### config.mk
export PLATFORM = asap7
export DESIGN_NAME = semi_input_conditioner
export DESIGN_NICKNAME = d
export VERILOG_FILES = /design/src/rtl/semi_input_conditioner.sv
export SDC_FILE = /design/constraint.sdc
export NUM_CORES = 1
export LEC_CHECK = 0
export BUFFER_PORTS_ARGS = -buffer_cell BUFx2_ASAP7_75t_R
export CAP_MARGIN = 20
export CORE_UTILIZATION = 37
export CORNER = TC
export CTS_BUF_LIST = BUFx4_ASAP7_75t_R BUFx8_ASAP7_75t_R BUFx16f_ASAP7_75t_R
export CTS_CLUSTER_SIZE = 20
export DETAILED_ROUTE_END_ITERATION = 10
export HOLD_SLACK_MARGIN = 5.0
export PLACE_DENSITY = 0.63
export SLEW_MARGIN = 20
export SYNTH_ARGS = -nofsm -noshare
export SYNTH_HDL_FRONTEND = slang
export SYNTH_SLANG_ARGS = --single-unit
export TNS_END_PERCENT = 20
### constraint.sdc
# times in ps, capacitances in fF
create_clock -name clk -period 624 [get_ports clk]
set_clock_uncertainty 20 [all_clocks]
set_input_delay 124.8 -clock clk [delete_from_list [all_inputs] [get_ports clk]]
set_output_delay 124.8 -clock clk [all_outputs]
set_load 0.5 [all_outputs]
### src/rtl/semi_input_conditioner.sv
// Input stage for the semi-auto driving controller: synchronises and debounces buttons and
// detector lines, and turns each fresh button press into a one-hot move command of fixed length.
module semi_input_conditioner #(
  parameter int DEBOUNCE_CNT = 10,
  parameter int DET_FILTER   = 3,
  parameter int CMD_HOLD     = 5
) (
  input  logic       clk,
  input  logic       rst_n,
  input  logic       enable,
  input  logic       btn_forward,
  input  logic       btn_left,
  input  logic       btn_right,
  input  logic       btn_backward,
  input  logic [3:0] detector_raw,
  output logic       move_forward,
  output logic       move_left,
  output logic       move_right,
  output logic       move_backward,
  output logic [3:0] detector,
  output logic       cmd_busy
);

  localparam int MAXN = (DEBOUNCE_CNT > DET_FILTER) ? DEBOUNCE_CNT : DET_FILTER;
  localparam int CW   = (MAXN > 1) ? $clog2(MAXN) : 1;
  localparam int HW   = (CMD_HOLD > 1) ? $clog2(CMD_HOLD) : 1;
  localparam logic [HW-1:0] HOLD_LOAD = HW'(CMD_HOLD - 1);

  typedef enum logic [1:0] {S_IDLE, S_HOLD, S_REL_WAIT} state_t;

  // Bits 3:0 are the buttons (fwd, left, right, back), bits 7:4 the detector lines.
  logic [7:0] w_raw;
  logic [7:0] r_s1;
  logic [7:0] r_s2;
  logic [7:0] w_stable;

  assign w_raw = {detector_raw, btn_backward, btn_right, btn_left, btn_forward};

  always_ff @(posedge clk or negedge rst_n) begin
    if (!rst_n) begin
      r_s1 <= '0;
      r_s2 <= '0;
    end else begin
      r_s1 <= w_raw;
      r_s2 <= r_s1;
    end
  end

  // The stable level flips only after N consecutive edges in which the synchronised bit differs.
  for (genvar g = 0; g < 8; g++) begin : g_filt
    localparam int N = (g < 4) ? DEBOUNCE_CNT : DET_FILTER;
    localparam logic [CW-1:0] LIM = CW'(N - 1);
    logic          r_level;
    logic [CW-1:0] r_cnt;

    always_ff @(posedge clk or negedge rst_n) begin
      if (!rst_n) begin
        r_level <= 1'b0;
        r_cnt   <= '0;
      end else if (r_s2[g] == r_level) begin
        r_cnt <= '0;
      end else if (r_cnt == LIM) begin
        r_level <= r_s2[g];
        r_cnt   <= '0;
      end else begin
        r_cnt <= r_cnt + CW'(1);
      end
    end

    assign w_stable[g] = r_level;
  end

  logic [3:0] w_btn;
  logic [3:0] r_prev;
  logic [3:0] w_rise;
  logic [3:0] w_sel;

  assign w_btn  = w_stable[3:0];
  assign w_rise = w_btn & ~r_prev;

  always_comb begin
    w_sel = 4'b0000;
    if (w_rise[0])      w_sel = 4'b0001;
    else if (w_rise[1]) w_sel = 4'b0010;
    else if (w_rise[2]) w_sel = 4'b0100;
    else if (w_rise[3]) w_sel = 4'b1000;
  end

  always_ff @(posedge clk or negedge rst_n) begin
    if (!rst_n) r_prev <= '0;
    else        r_prev <= w_btn;
  end

  state_t        r_state;
  logic [3:0]    r_move;
  logic [HW-1:0] r_hold;
  logic          r_busy;

  // Rises seen outside IDLE are simply dropped; REL_WAIT forces a full release before re-arming.
  always_ff @(posedge clk or negedge rst_n) begin
    if (!rst_n) begin
      r_state <= S_IDLE;
      r_move  <= '0;
      r_hold  <= '0;
      r_busy  <= 1'b0;
    end else if (!enable) begin
      r_state <= S_IDLE;
      r_move  <= '0;
      r_busy  <= 1'b0;
    end else begin
      case (r_state)
        S_IDLE: begin
          if (|w_rise) begin
            r_state <= S_HOLD;
            r_move  <= w_sel;
            r_hold  <= HOLD_LOAD;
            r_busy  <= 1'b1;
          end
        end
        S_HOLD: begin
          if (r_hold == '0) begin
            r_state <= S_REL_WAIT;
            r_move  <= '0;
          end else begin
            r_hold <= r_hold - HW'(1);
          end
        end
        S_REL_WAIT: begin
          if (w_btn == 4'b0000) begin
            r_state <= S_IDLE;
            r_busy  <= 1'b0;
          end
        end
        default: begin
          r_state <= S_IDLE;
          r_move  <= '0;
          r_busy  <= 1'b0;
        end
      endcase
    end
  end

  assign move_forward  = r_move[0];
  assign move_left     = r_move[1];
  assign move_right    = r_move[2];
  assign move_backward = r_move[3];
  assign detector      = w_stable[7:4];
  assign cmd_busy      = r_busy;

endmodule

# Yosys cells after proc, flatten, opt, wreduce, memory -nomap -nowiden
# Index checks and enable logic that the tools add are counted.
[classes] addsub=9 multipliers=0 div=0 n_lt_le_gt_ge=0 eq_ne=25 n_shift=0 n_mux=36 bitwise=10 n_reduce_logical=17
[ops] op="4-bit two-way mux" n=23
[ops] op="4-bit by 1-bit adder with 4-bit output (second input constant)" n=8
[ops] op="4-bit by 2-bit == test with 1-bit output (second input constant)" n=4
[ops] op="4-bit == test (second input constant)" n=4
[ops] op="2-bit AND reduction" n=8
[ops] op="4-bit case mux with 3 select lines" n=1
[ops] op="3-bit != test (second input constant)" n=3
[ops] op="3-bit AND reduction" n=3
[ops] op="1-bit == test" n=8
[ops] op="2-bit two-way mux" n=4
[ops] op="2-bit != test (second input constant)" n=4
[ops] op="1-bit NOT" n=8
[ops] op="3-bit two-way mux" n=2
[ops] op="2-bit case mux with 3 select lines" n=1
[ops] op="3-bit case mux with 2 select lines" n=1
[ops] op="4-bit AND" n=1
[ops] op="4-bit zero test" n=1
[ops] op="4-bit NOT" n=1
[ops] op="4-bit AND reduction" n=1
[ops] op="4-bit OR reduction" n=1
[ops] op="3-bit zero test" n=1
[ops] op="1-bit two-way mux" n=3
[ops] op="1-bit case mux with 3 select lines" n=1
[ops] op="3-bit by 1-bit subtractor with 3-bit output (second input constant)" n=1
[ops] op="other kinds (4)" n=4
[word_totals] register_bits=70 latch_bits=0 ramBits=0 romBits=0 inputBits=11 output_inout_bits=9 elab_cells=120 memories=0

# Logic depth before layout (Yosys ltp)
# Gate-level depths: netlist (run 1).
[depth] word_depth=9 depth_mapped=5 depth_no_buf=5

# Worst setup path before layout (run 1)
# Ideal clock, no wire load.
[synth_path] kind="input -> register" from="input port enable" to="register r_hold[2]" setup_time_ps=24.3 arrival_ps=215.8 required_time_ps=579.7 slack_ps=363.9 stages=5 path_buffers=0 cell_sequence="NAND2x1 -> AO21x1 -> AO31x2 -> AO21x1 -> AOI21x1"
[synth_via] elab_chain_cells=1
[synth_lines] element="from (decl)" line_no="10" rtl="input logic enable,"
[synth_lines] element="4-bit AND reduction (no source line)"
[synth_lines] element="to (signal assigned)" line_no="125" rtl="r_hold <= r_hold - HW'(1);"
[synth_lines] element="to (decl)" line_no="96" rtl="logic [HW-1:0] r_hold;"
# Every way passes these cells.
# A chain may end at the register's enable or synchronous reset.

# Final worst setup path (run 1)
[layout_path] from="register g_filt[6].r_level" to="output port detector[2]"
[layout_lines] element="from (decl)" line_no="53" rtl="logic r_level;"
[layout_lines] element="from (signal assigned)" line_no="63" rtl="r_level <= r_s2[g];"
[layout_lines] element="to (decl)" line_no="20" rtl="output logic [3:0] detector,"
# No word-level cell between the ends.

==> flow_metrics.env, run 1 <==
export IMPL_status="finished clean"
export IMPL_endpoint_kind="output port"
export IMPL_leakage_uw=0.0328
export IMPL_synth_distinct_cells=26
export IMPL_grt_overflow_total=0
export IMPL_syn_inst=284
export IMPL_async_flop_share_pct=100
export IMPL_drc=0
export IMPL_setup_tns_final_ps=0
export IMPL_drv_cap=0
export IMPL_setup_viol_count_final=0
export IMPL_post_cts_setup_buffer_count=0
export IMPL_synth_seq_area_share_pct=58.6
export IMPL_r2r_end="r_hold[1]$_DFFE_PN0P_"
export IMPL_cts_buffers=9
export IMPL_syn_area_um2=45.3
export IMPL_cts_resized=0
export IMPL_powerDensity_nw_per_um2=6540
export IMPL_vias=2753
export IMPL_hold_start="r_s1[7]$_DFF_PN0_"
export IMPL_start_util_pct=38.0
export IMPL_startpoint_type="flip-flop"
export IMPL_drv_slew=0
export IMPL_min_period_over_period_pct=50.3
export IMPL_cts_max_level=3
export IMPL_ys_seq_elements=70
export IMPL_hpwl_um=460
export IMPL_hold_viol=0
export IMPL_drive_above_1_share_pct=24.2
export IMPL_hold_buffers=0
export IMPL_slowest_stage="DFFASRHQNx1"
export IMPL_rrSetupSlack_ps=371
export IMPL_grt_pass1_wl_mm=1.13
export IMPL_gp_congestion=0.542
export IMPL_clock_latency_ps=62
export IMPL_fin_hold_ws_ps=23.3
export IMPL_avgSynthCellArea_um2=0.159
export IMPL_clock_sinks=70
export IMPL_port_buffers=19
export IMPL_clk_pin_slew_worst_paths_ps=23
export IMPL_critPathArrivalTime_ps=169
export IMPL_synth_ff_type="DFFASRHQNx1"
export IMPL_whs_endpoint="r_s2[7]$_DFF_PN0_"
export IMPL_cts_tree="built"
export IMPL_ant_nets=0
export IMPL_utilization_pct=44.8
export IMPL_design_die_area_um2=171
export IMPL_max_freq_mhz=3190
export IMPL_pin_count=20
export IMPL_clockBufferDepth=2
export IMPL_route_m4_wl_um=40
export IMPL_grt_max_degree=51
export IMPL_wirelength_um=645
export IMPL_rsz0062_at_grt="no"
export IMPL_die_x_um=13.1
export IMPL_grt_pass1_vias=2574
export IMPL_avgRoutedWirePerCell_um=1.39
export IMPL_worst_ep_required_time_ps=479
export IMPL_path_cells="INVx1 -> BUFx2"
export IMPL_tightestPinTransition_ps=232
export IMPL_period_minus_slack_ps=314
export IMPL_viasPerCell=5.92
export IMPL_r2r_cells=4
export IMPL_critPathMaxFanout=3
export IMPL_drtPass1Iterations=2
export IMPL_timing_rr_start="r_state[0]$_DFFE_PN0P_"
export IMPL_whs_path_depth=1
export IMPL_relSlewSlack_pct=27.6
export IMPL_crit_type="flip-flop to output port"
export IMPL_area_growth_pct=17.8
export IMPL_die_y_um=13.1
export IMPL_ir_drop_uv=2980
export IMPL_yosys_warnings=1
export IMPL_nNetsFinal=391
export IMPL_max_stage_delay_ps=73
export IMPL_initialDrtViolationCount=71
export IMPL_place_ws_ps=314
export IMPL_cts_root_buf="BUFx4"
export IMPL_final_cell_mix="DFFASRHQNx1 (70), TIEHIx1 (70), INVx1 (50)"
export IMPL_diodes=0
export IMPL_m3WireLength_um=319
export IMPL_core_rowCount=40
export IMPL_grt_usage_pct=5.13
export IMPL_worst_slack_ps=310
export IMPL_wl_m2_um=266
export IMPL_core_area_um2=119
export IMPL_holdCritPathClass="flip-flop to flip-flop"
==> sequential cells by signal, indices dropped and copies added, names as in the netlist <==
register and cells:
g_filt.r_cnt 32, g_filt.r_level 8, r_prev 4, r_s2 8, r_state 2, cmd_busy 1
r_move 4, r_s1 8, r_hold 3
==> critical path: cells and delay by family (launching register included) <==
kind     cells  cell delay, ps
flops        1              73
buf+inv      2              33
==> area by class of cell <==
type | count | area (µm²)
inverter | 54 | 2.51
timing repair buffer | 20 | 1.47
clock inverter | 6 | 0.437
fill | 629 | 65.7
clock buffer | 10 | 1.09
tap | 80 | 2.33
sequential | 70 | 26.5
tie | 70 | 3.06
multi-input combinational | 155 | 15.9
==> Yosys cell counts (7+ instances only) <==
master	number	area [µm²]
OR3x1	11	0.962
AND4x1	7	0.714
DFFASRHQNx1	70	26.5
INVx1	50	2.19
AO21x1	19	1.66
NOR2x1	8	0.700
AND2x2	19	1.66
OA21x2	14	1.43
XOR2x2	12	1.92
NAND2x1	14	1.22
AND3x1	18	1.57
==> cells by family after synthesis <==
| group | count (synthesis) | synth area share (%) |
|---|---|---|
| and+or+nand+nor | 82 | 16.3 |
| DFF | 70 | 58.6 |
| AOI/OAI and AO/OA | 61 | 14.6 |
| buffers and inverters | 58 | 6.19 |
| xor gates and xnor gates | 12 | 4.25 |
| other | 1 | 0.0966 |
==> metrics by stage <==
| stage | instance area (µm²) | std cells | total power [µW] |
|---|---|---|---|
| after floorplan | 48.3 | 353 | 253 |
| after global placement | 51.8 | 449 | 267 |
| after detailed placement | 51.8 | 449 | 269 |
| after CTS | 53.3 | 465 | 351 |
| after global routing | 53.3 | 465 | 362 |
| final | 53.3 | 465 | 348 |
==> how the worst max path moves through the flow <==
stage | startpoint | endpoint | slack (ps) | cells past startpoint
6_report | g_filt[6].r_level$_DFFE_PN0P_ | detector[2] | 310 | 2
3_5_place_dp | rst_n | g_filt[1].r_cnt[3]$_DFF_PN0_ | 314 | 2
3_3_place_gp | rst_n | g_filt[1].r_cnt[3]$_DFF_PN0_ | 317 | 2
4_1_cts | g_filt[6].r_level$_DFFE_PN0P_ | detector[2] | 307 | 2
5_1_grt | g_filt[6].r_level$_DFFE_PN0P_ | detector[2] | 302 | 2
2_1_floorplan | enable | r_hold[2]$_DFFE_PN0P_ | 364 | 5
==> where the power goes <==
part           switching (µW)  internal, µW  leakage (µW)
Sequential               31.0           132        0.0111
Clock                    47.2          34.8       0.00177
Combinational            46.8          56.5        0.0199
==> metal layers <==
metal,global-route usage (%),share of wire (%)
M7,0,0
M6,0,0
M5,1.87,2.8
M4,2.17,6.2
M3,9.86,49
M2,11.5,41
No activity file was read; power rests on OpenSTA's default activity.
==> inputs of run 2 (changes only) <==
ABC_AREA = 1   (was not set)
clock period = 303 ps   (was 624 ps; I/O delays follow)
==> flow_metrics.env, run 2 <==
export IMPL_status="finished clean"
export IMPL_r2r_end="r_hold[1]$_DFFE_PN0P_"
export IMPL_rrSetupSlack_ps=56
export IMPL_initialDrtViolationCount=59
export IMPL_synthTopCellsByCount="DFFASRHQNx1 (70), INVx1 (54), NAND2x1 (43), NOR2x1 (30), AND3x1 (21)"
export IMPL_clock_sinks=70
export IMPL_drv_cap=0
export IMPL_cts_root_buf="BUFx4"
export IMPL_tightestPinTransition_ps=89.3
export IMPL_endpoint_kind="flip-flop"
export IMPL_grt_usage_pct=4.97
export IMPL_path_cells="AND2x4 -> OAI21x1 -> AOI21x1 -> NAND2x1 -> NAND2x1"
export IMPL_final_cell_mix="DFFASRHQNx1 (70), TIEHIx1 (70), INVx1 (54), NAND2x1 (43), BUFx2 (37)"
export IMPL_cts_resized=0
export IMPL_cp_top_family="flip-flops"
export IMPL_cts_buffers=9
export IMPL_area_growth_pct=19.5
export IMPL_syn_inst=310
export IMPL_worst_ep_required_time_ps=326
export IMPL_startpoint_type="flip-flop"
export IMPL_hold_start="detector_raw[2]"
export IMPL_slowest_stage="DFFASRHQNx1"
export IMPL_yosysTopAreaCellShare_pct=56.1
export IMPL_drtPass1Iterations=3
export IMPL_top_register="g_filt.r_cnt"
export IMPL_grt_overflow_total=0
export IMPL_design_die_area_um2=177
export IMPL_critPathArrivalTime_ps=270
export IMPL_finalInstanceArea_um2=56.6
export IMPL_ir_drop_uv=5660
export IMPL_route_m4_wl_um=34
export IMPL_avgRoutedWirePerCell_um=1.28
export IMPL_relSlewSlack_pct=72.1
export IMPL_powerDensity_nw_per_um2=14100
export IMPL_min_period_over_period_pct=81.6
export IMPL_core_area_um2=124
export IMPL_start_util_pct=38.1
export IMPL_setup_tns_final_ps=0
export IMPL_ys_seq_elements=70
export IMPL_whs_endpoint="r_s1[6]$_DFF_PN0_"
export IMPL_drive_above_1_share_pct=20.0
export IMPL_avgSynthCellArea_um2=0.153
export IMPL_grt_pass1_wl_mm=1.16
export IMPL_period_minus_slack_ps=247
export IMPL_yosys_warnings=1
export IMPL_clock_latency_ps=62
export IMPL_nNetsFinal=434
export IMPL_m3WireLength_um=323
export IMPL_pin_count=20
export IMPL_drv_slew=0
export IMPL_rsz0062_at_grt="no"
export IMPL_cts_max_level=3
export IMPL_ys_top_cells_by_area="DFFASRHQNx1 (56%), NAND2x1 (7.9%), NOR2x1 (5.5%), INVx1 (5.0%), AND3x1 (3.9%)"
export IMPL_core_rowCount=41
export IMPL_port_buffers=19
export IMPL_synth_distinct_cells=25
export IMPL_wl_m2_um=268
export IMPL_crit_top_cell="NAND2x1"
export IMPL_hpwl_um=468
export IMPL_vias=2800
export IMPL_r2r_cells=5
export IMPL_cts_tree="built"
export IMPL_post_cts_setup_buffer_count=0
export IMPL_largest_reg_flops=32
export IMPL_finalPower_uw=798
export IMPL_critPathMaxFanout=6
export IMPL_placed_area_um2=53.8
export IMPL_max_stage_delay_ps=86
export IMPL_yosysTopAreaCell="DFFASRHQNx1"
export IMPL_hold_viol=0
export IMPL_die_y_um=13.3
export IMPL_synth_ff_type="DFFASRHQNx1"
export IMPL_setup_viol_count_final=0
export IMPL_leakage_uw=0.0339
export IMPL_crit_type="flip-flop to flip-flop"
export IMPL_gp_congestion=0.511
export IMPL_whs_path_depth=3
export IMPL_syn_area_um2=47.3
export IMPL_drc=0
export IMPL_viasPerCell=5.51
export IMPL_grt_max_degree=54
export IMPL_synth_most_common_cell="DFFASRHQNx1"
export IMPL_holdCritPathClass="input port to flip-flop"
export IMPL_crit_buf_inv=0
export IMPL_grt_pass1_vias=2696
export IMPL_topRoutingLayerUsed="M5"
export IMPL_timing_rr_start="r_state[1]$_DFFE_PN0P_"
export IMPL_clockBufferDepth=2
export IMPL_wirelength_um=648
export IMPL_ant_nets=0
export IMPL_hold_buffers=18
export IMPL_async_flop_share_pct=100
export IMPL_crit_path_start="r_state[1]$_DFFE_PN0P_"
export IMPL_max_freq_mhz=4050
export IMPL_clk_pin_slew_worst_paths_ps=22
export IMPL_synth_seq_area_share_pct=56.1
export IMPL_diodes=0
export IMPL_die_x_um=13.3
-- run 2: changes by cell type after synthesis, moves of 5 or more --
cell | before | now
OA21x2 | 14 | 6
OA211x2 | 6 | 0
AND2x2 | 19 | 10
AO21x1 | 19 | 8
NAND3x1 | 0 | 5
NAND2x1 | 14 | 43
AO32x1 | 5 | 0
NOR2x1 | 8 | 30
-- run 2: cell type report --
type                            instances  area [µm²]
Fill cell                             675        67.8
Sequential cell                        70        26.5
Multi-Input combinational cell        177        17.8
Tie cell                               70        3.06
Timing Repair Buffer                   38        2.84
Inverter                               57        2.54
Tap cell                               82        2.39
Clock buffer                           12        1.30
Clock inverter                          2       0.117
-- run 2: how the worst max path moves through the flow --
stage,to,depth (start not counted)
2_1_floorplan,r_state[1]$_DFFE_PN0P_,5
3_5_place_dp,r_state[1]$_DFFE_PN0P_,5
5_1_grt,cmd_busy$_DFFE_PN0P_,6
4_1_cts,detector[0],2
6_report,r_hold[1]$_DFFE_PN0P_,5
3_3_place_gp,r_state[1]$_DFFE_PN0P_,5
-- run 2: cell families after synthesis --
| group | synth area share [%] |
|---|---|
| AND/OR/NAND/NOR | 27.3 |
| flip-flops | 56.1 |
| buffers and inverters | 6.28 |
| AO/OA/AOI/OAI | 6.84 |
| XOR/XNOR | 3.39 |
| other | 0.0924 |
-- run 2: metrics by stage --
| step | setup WS, ps | hold WS (ps) | utilization, % | cells |
|---|---|---|---|---|
| floorplan | 65.1 | 19.4 | - | 379 |
| global placement | 55.9 | 26.8 | 43.3 | 476 |
| detailed placement | 52.8 | 27.4 | 43.3 | 476 |
| CTS | 55.2 | 9.65 | 45.5 | 508 |
| global route | 47.5 | 6.80 | 45.5 | 508 |
| finish | 55.8 | 11.9 | 45.5 | 508 |
-- run 2: routing by layer --
| metal | track usage, % | up-vias |
|---|---|---|
| M1 | - | 1118 |
| M2 | 10.7 | 1588 |
| M3 | 9.86 | 74 |
| M4 | 1.77 | 20 |
| M5 | 2.20 | 0 |
| M6 | 0 | 0 |
| M7 | 0 | - |
-- run 2: report_power, final --
group | internal, µW | switching, µW | total [µW]
Sequential | 283 | 63.5 | 346
Clock | 77.5 | 88.2 | 166
Combinational | 129 | 157 | 286
-- run 2: worst min-delay path, cell delays in order --
cell	delay [ps]
BUFx2	15
BUFx2	17
BUFx2	17
==> inputs of run 3 (changes only) <==
ABC_AREA = 0   (was 1)
PLACE_DENSITY = 0.65   (was 0.63)
clock period = 215 ps   (was 303 ps; I/O delays follow)
==> flow_metrics.env, run 3 (same netlist as run 1, synthesis figures left out) <==
export IMPL_top_register="g_filt.r_cnt"
export IMPL_grt_pass1_vias=2849
export IMPL_n_fill_cell=599
export IMPL_critPathMaxFanout=2
export IMPL_period_minus_slack_ps=226
export IMPL_drv_slew=0
export IMPL_cts_tree="built"
export IMPL_drc=0
export IMPL_slowest_stage="DFFASRHQNx1"
export IMPL_finalPower_uw=1150
export IMPL_grtUsagem3_pct=11.3
export IMPL_pin_count=20
export IMPL_port_buffers=19
export IMPL_clock_sinks=70
export IMPL_wirelength_um=703
export IMPL_drtPass1Iterations=3
export IMPL_final_cell_mix="DFFASRHQNx1 (70), TIEHIx1 (70), BUFx3 (54), INVx1 (48), BUFx2 (38)"
export IMPL_viasPerCell=5.54
export IMPL_grt_usage_pct=5.35
export IMPL_vias=2988
export IMPL_core_rowCount=40
export IMPL_gp_congestion=0.527
export IMPL_grt_m4_usage_pct=2.24
export IMPL_die_y_um=13.1
export IMPL_place_ws_ps=-15.5
export IMPL_die_x_um=13.1
export IMPL_multiInputGateArea_um2=15.9
export IMPL_seq_area_um2=26.5
export IMPL_violations="negative setup slack"
export IMPL_min_period_over_period_pct=105
export IMPL_initialDrtViolationCount=42
export IMPL_clockBufferDepth=2
export IMPL_clk_pin_slew_worst_paths_ps=22
export IMPL_cp_top_family="flip-flops"
export IMPL_core_area_um2=119
export IMPL_nNetsFinal=465
export IMPL_worst_slack_ps=-11.3
export IMPL_max_stage_delay_ps=64
export IMPL_area_growth_pct=32.2
export IMPL_ir_drop_uv=11600
export IMPL_crit_buf_inv=2
export IMPL_holdCritPathClass="input port to async pin"
export IMPL_endpoint_kind="output port"
export IMPL_path_cells="INVx1 -> BUFx3"
export IMPL_cts_buffers=9
export IMPL_diodes=0
export IMPL_design_die_area_um2=171
export IMPL_clock_latency_ps=62
export IMPL_crit_type="flip-flop to output port"
export IMPL_relSlewSlack_pct=80.8
export IMPL_hpwl_um=510
export IMPL_start_util_pct=38.0
export IMPL_dp_cells=483
export IMPL_startpoint_type="flip-flop"
export IMPL_leakage_uw=0.0424
export IMPL_ant_nets=0
export IMPL_status="finished with violations"
export IMPL_max_freq_mhz=4420
export IMPL_rsz0062_at_grt="yes"
export IMPL_critPathArrivalTime_ps=163
export IMPL_cts_root_buf="BUFx4"
export IMPL_worst_ep_required_time_ps=152
export IMPL_fin_cells=539
export IMPL_drive_above_1_share_pct=36.8
export IMPL_powerDensity_nw_per_um2=19200
export IMPL_largest_reg_flops=32
export IMPL_grt_max_degree=30
export IMPL_m2_usage_pct=11.3
export IMPL_setup_viol_count_final=16
export IMPL_cts_max_level=3
export IMPL_tightestPinTransition_ps=61.4
export IMPL_grt_pass1_wl_mm=1.19
export IMPL_busiest_layer="M3"
export IMPL_avgRoutedWirePerCell_um=1.30
export IMPL_grt_overflow_total=0
export IMPL_drv_cap=0
export IMPL_hold_viol=0
## run 3: final cells by class
cell class	instances	area share [%]
Clock inverter	5	0.658
Inverter	54	4.24
Tie cell	70	5.12
Clock buffer	11	2.12
Timing Repair Buffer	94	13.1
Tap cell	80	3.90
Sequential cell	70	44.3
Multi-Input combinational cell	155	26.5
## run 3: report_power, final
group	internal [µW]	switching, µW
Sequential	383	63.1
Clock	116	137
Combinational	260	188
Total	759	389
## run 3: final timing paths
| check | startpoint | to | slack, ps | cells past startpoint |
|---|---|---|---|---|
| worst max-delay path | g_filt[7].r_level$_DFFE_PN0P_ | detector[3] | -11 | 2 |
| max in group asynchronous | rst_n | g_filt[0].r_level$_DFFE_PN0P_ | 139 | 4 |
| worst min-delay path | rst_n | g_filt[5].r_cnt[2]$_DFF_PN0_ | 8 | 4 |
| worst max register to register | g_filt[1].r_level$_DFFE_PN0P_ | r_move[1]$_DFFE_PN0P_ | -11 | 5 |
| min in group clk | enable | r_state[1]$_DFFE_PN0P_ | 9 | 3 |
| worst min register to register | r_s1[6]$_DFF_PN0_ | r_s2[6]$_DFF_PN0_ | 23 | 1 |
## run 3: tightest hold or removal path: stages
cell and delay [ps]:
BUFx2 13, BUFx2 15, BUFx2 22, BUFx6f 27
## run 3: repair_timing
item	4_1_cts	5_1_grt
resized for setup	9	1
hold buffers	28	0
gates cloned	0	0
hold endpoints to repair	52	0
setup buffers	9	3
setup endpoints to repair	17	21
pin swaps	6	4
## run 3: per-stage QoR
| stage | hold slack, ps | cell area, µm² | util, % | setup TNS, ps |
|---|---|---|---|---|
| after global routing | 6.23 | 59.9 | 50.3 | -213 |
| after global placement | 26.8 | 55.0 | 46.2 | -43.5 |
| final | 7.84 | 59.9 | 50.3 | -102 |
| after detailed placement | 26.9 | 55.0 | 46.2 | -61.4 |
| after CTS | 7.23 | 59.6 | 50.1 | -119 |
| after floorplan | 1.84 | 48.3 | - | -81.7 |
## run 3: per-layer routing
layer  part of all wire, %  wire length (µm)  vias to the layer above
M2                      40               282                     1677
M3                      52               368                       93
M5                     1.7                12                        0
M1                       -                 -                     1203
M4                     5.8                41                       15
M6                       0                 0                        0
M7                       0                 0                        -
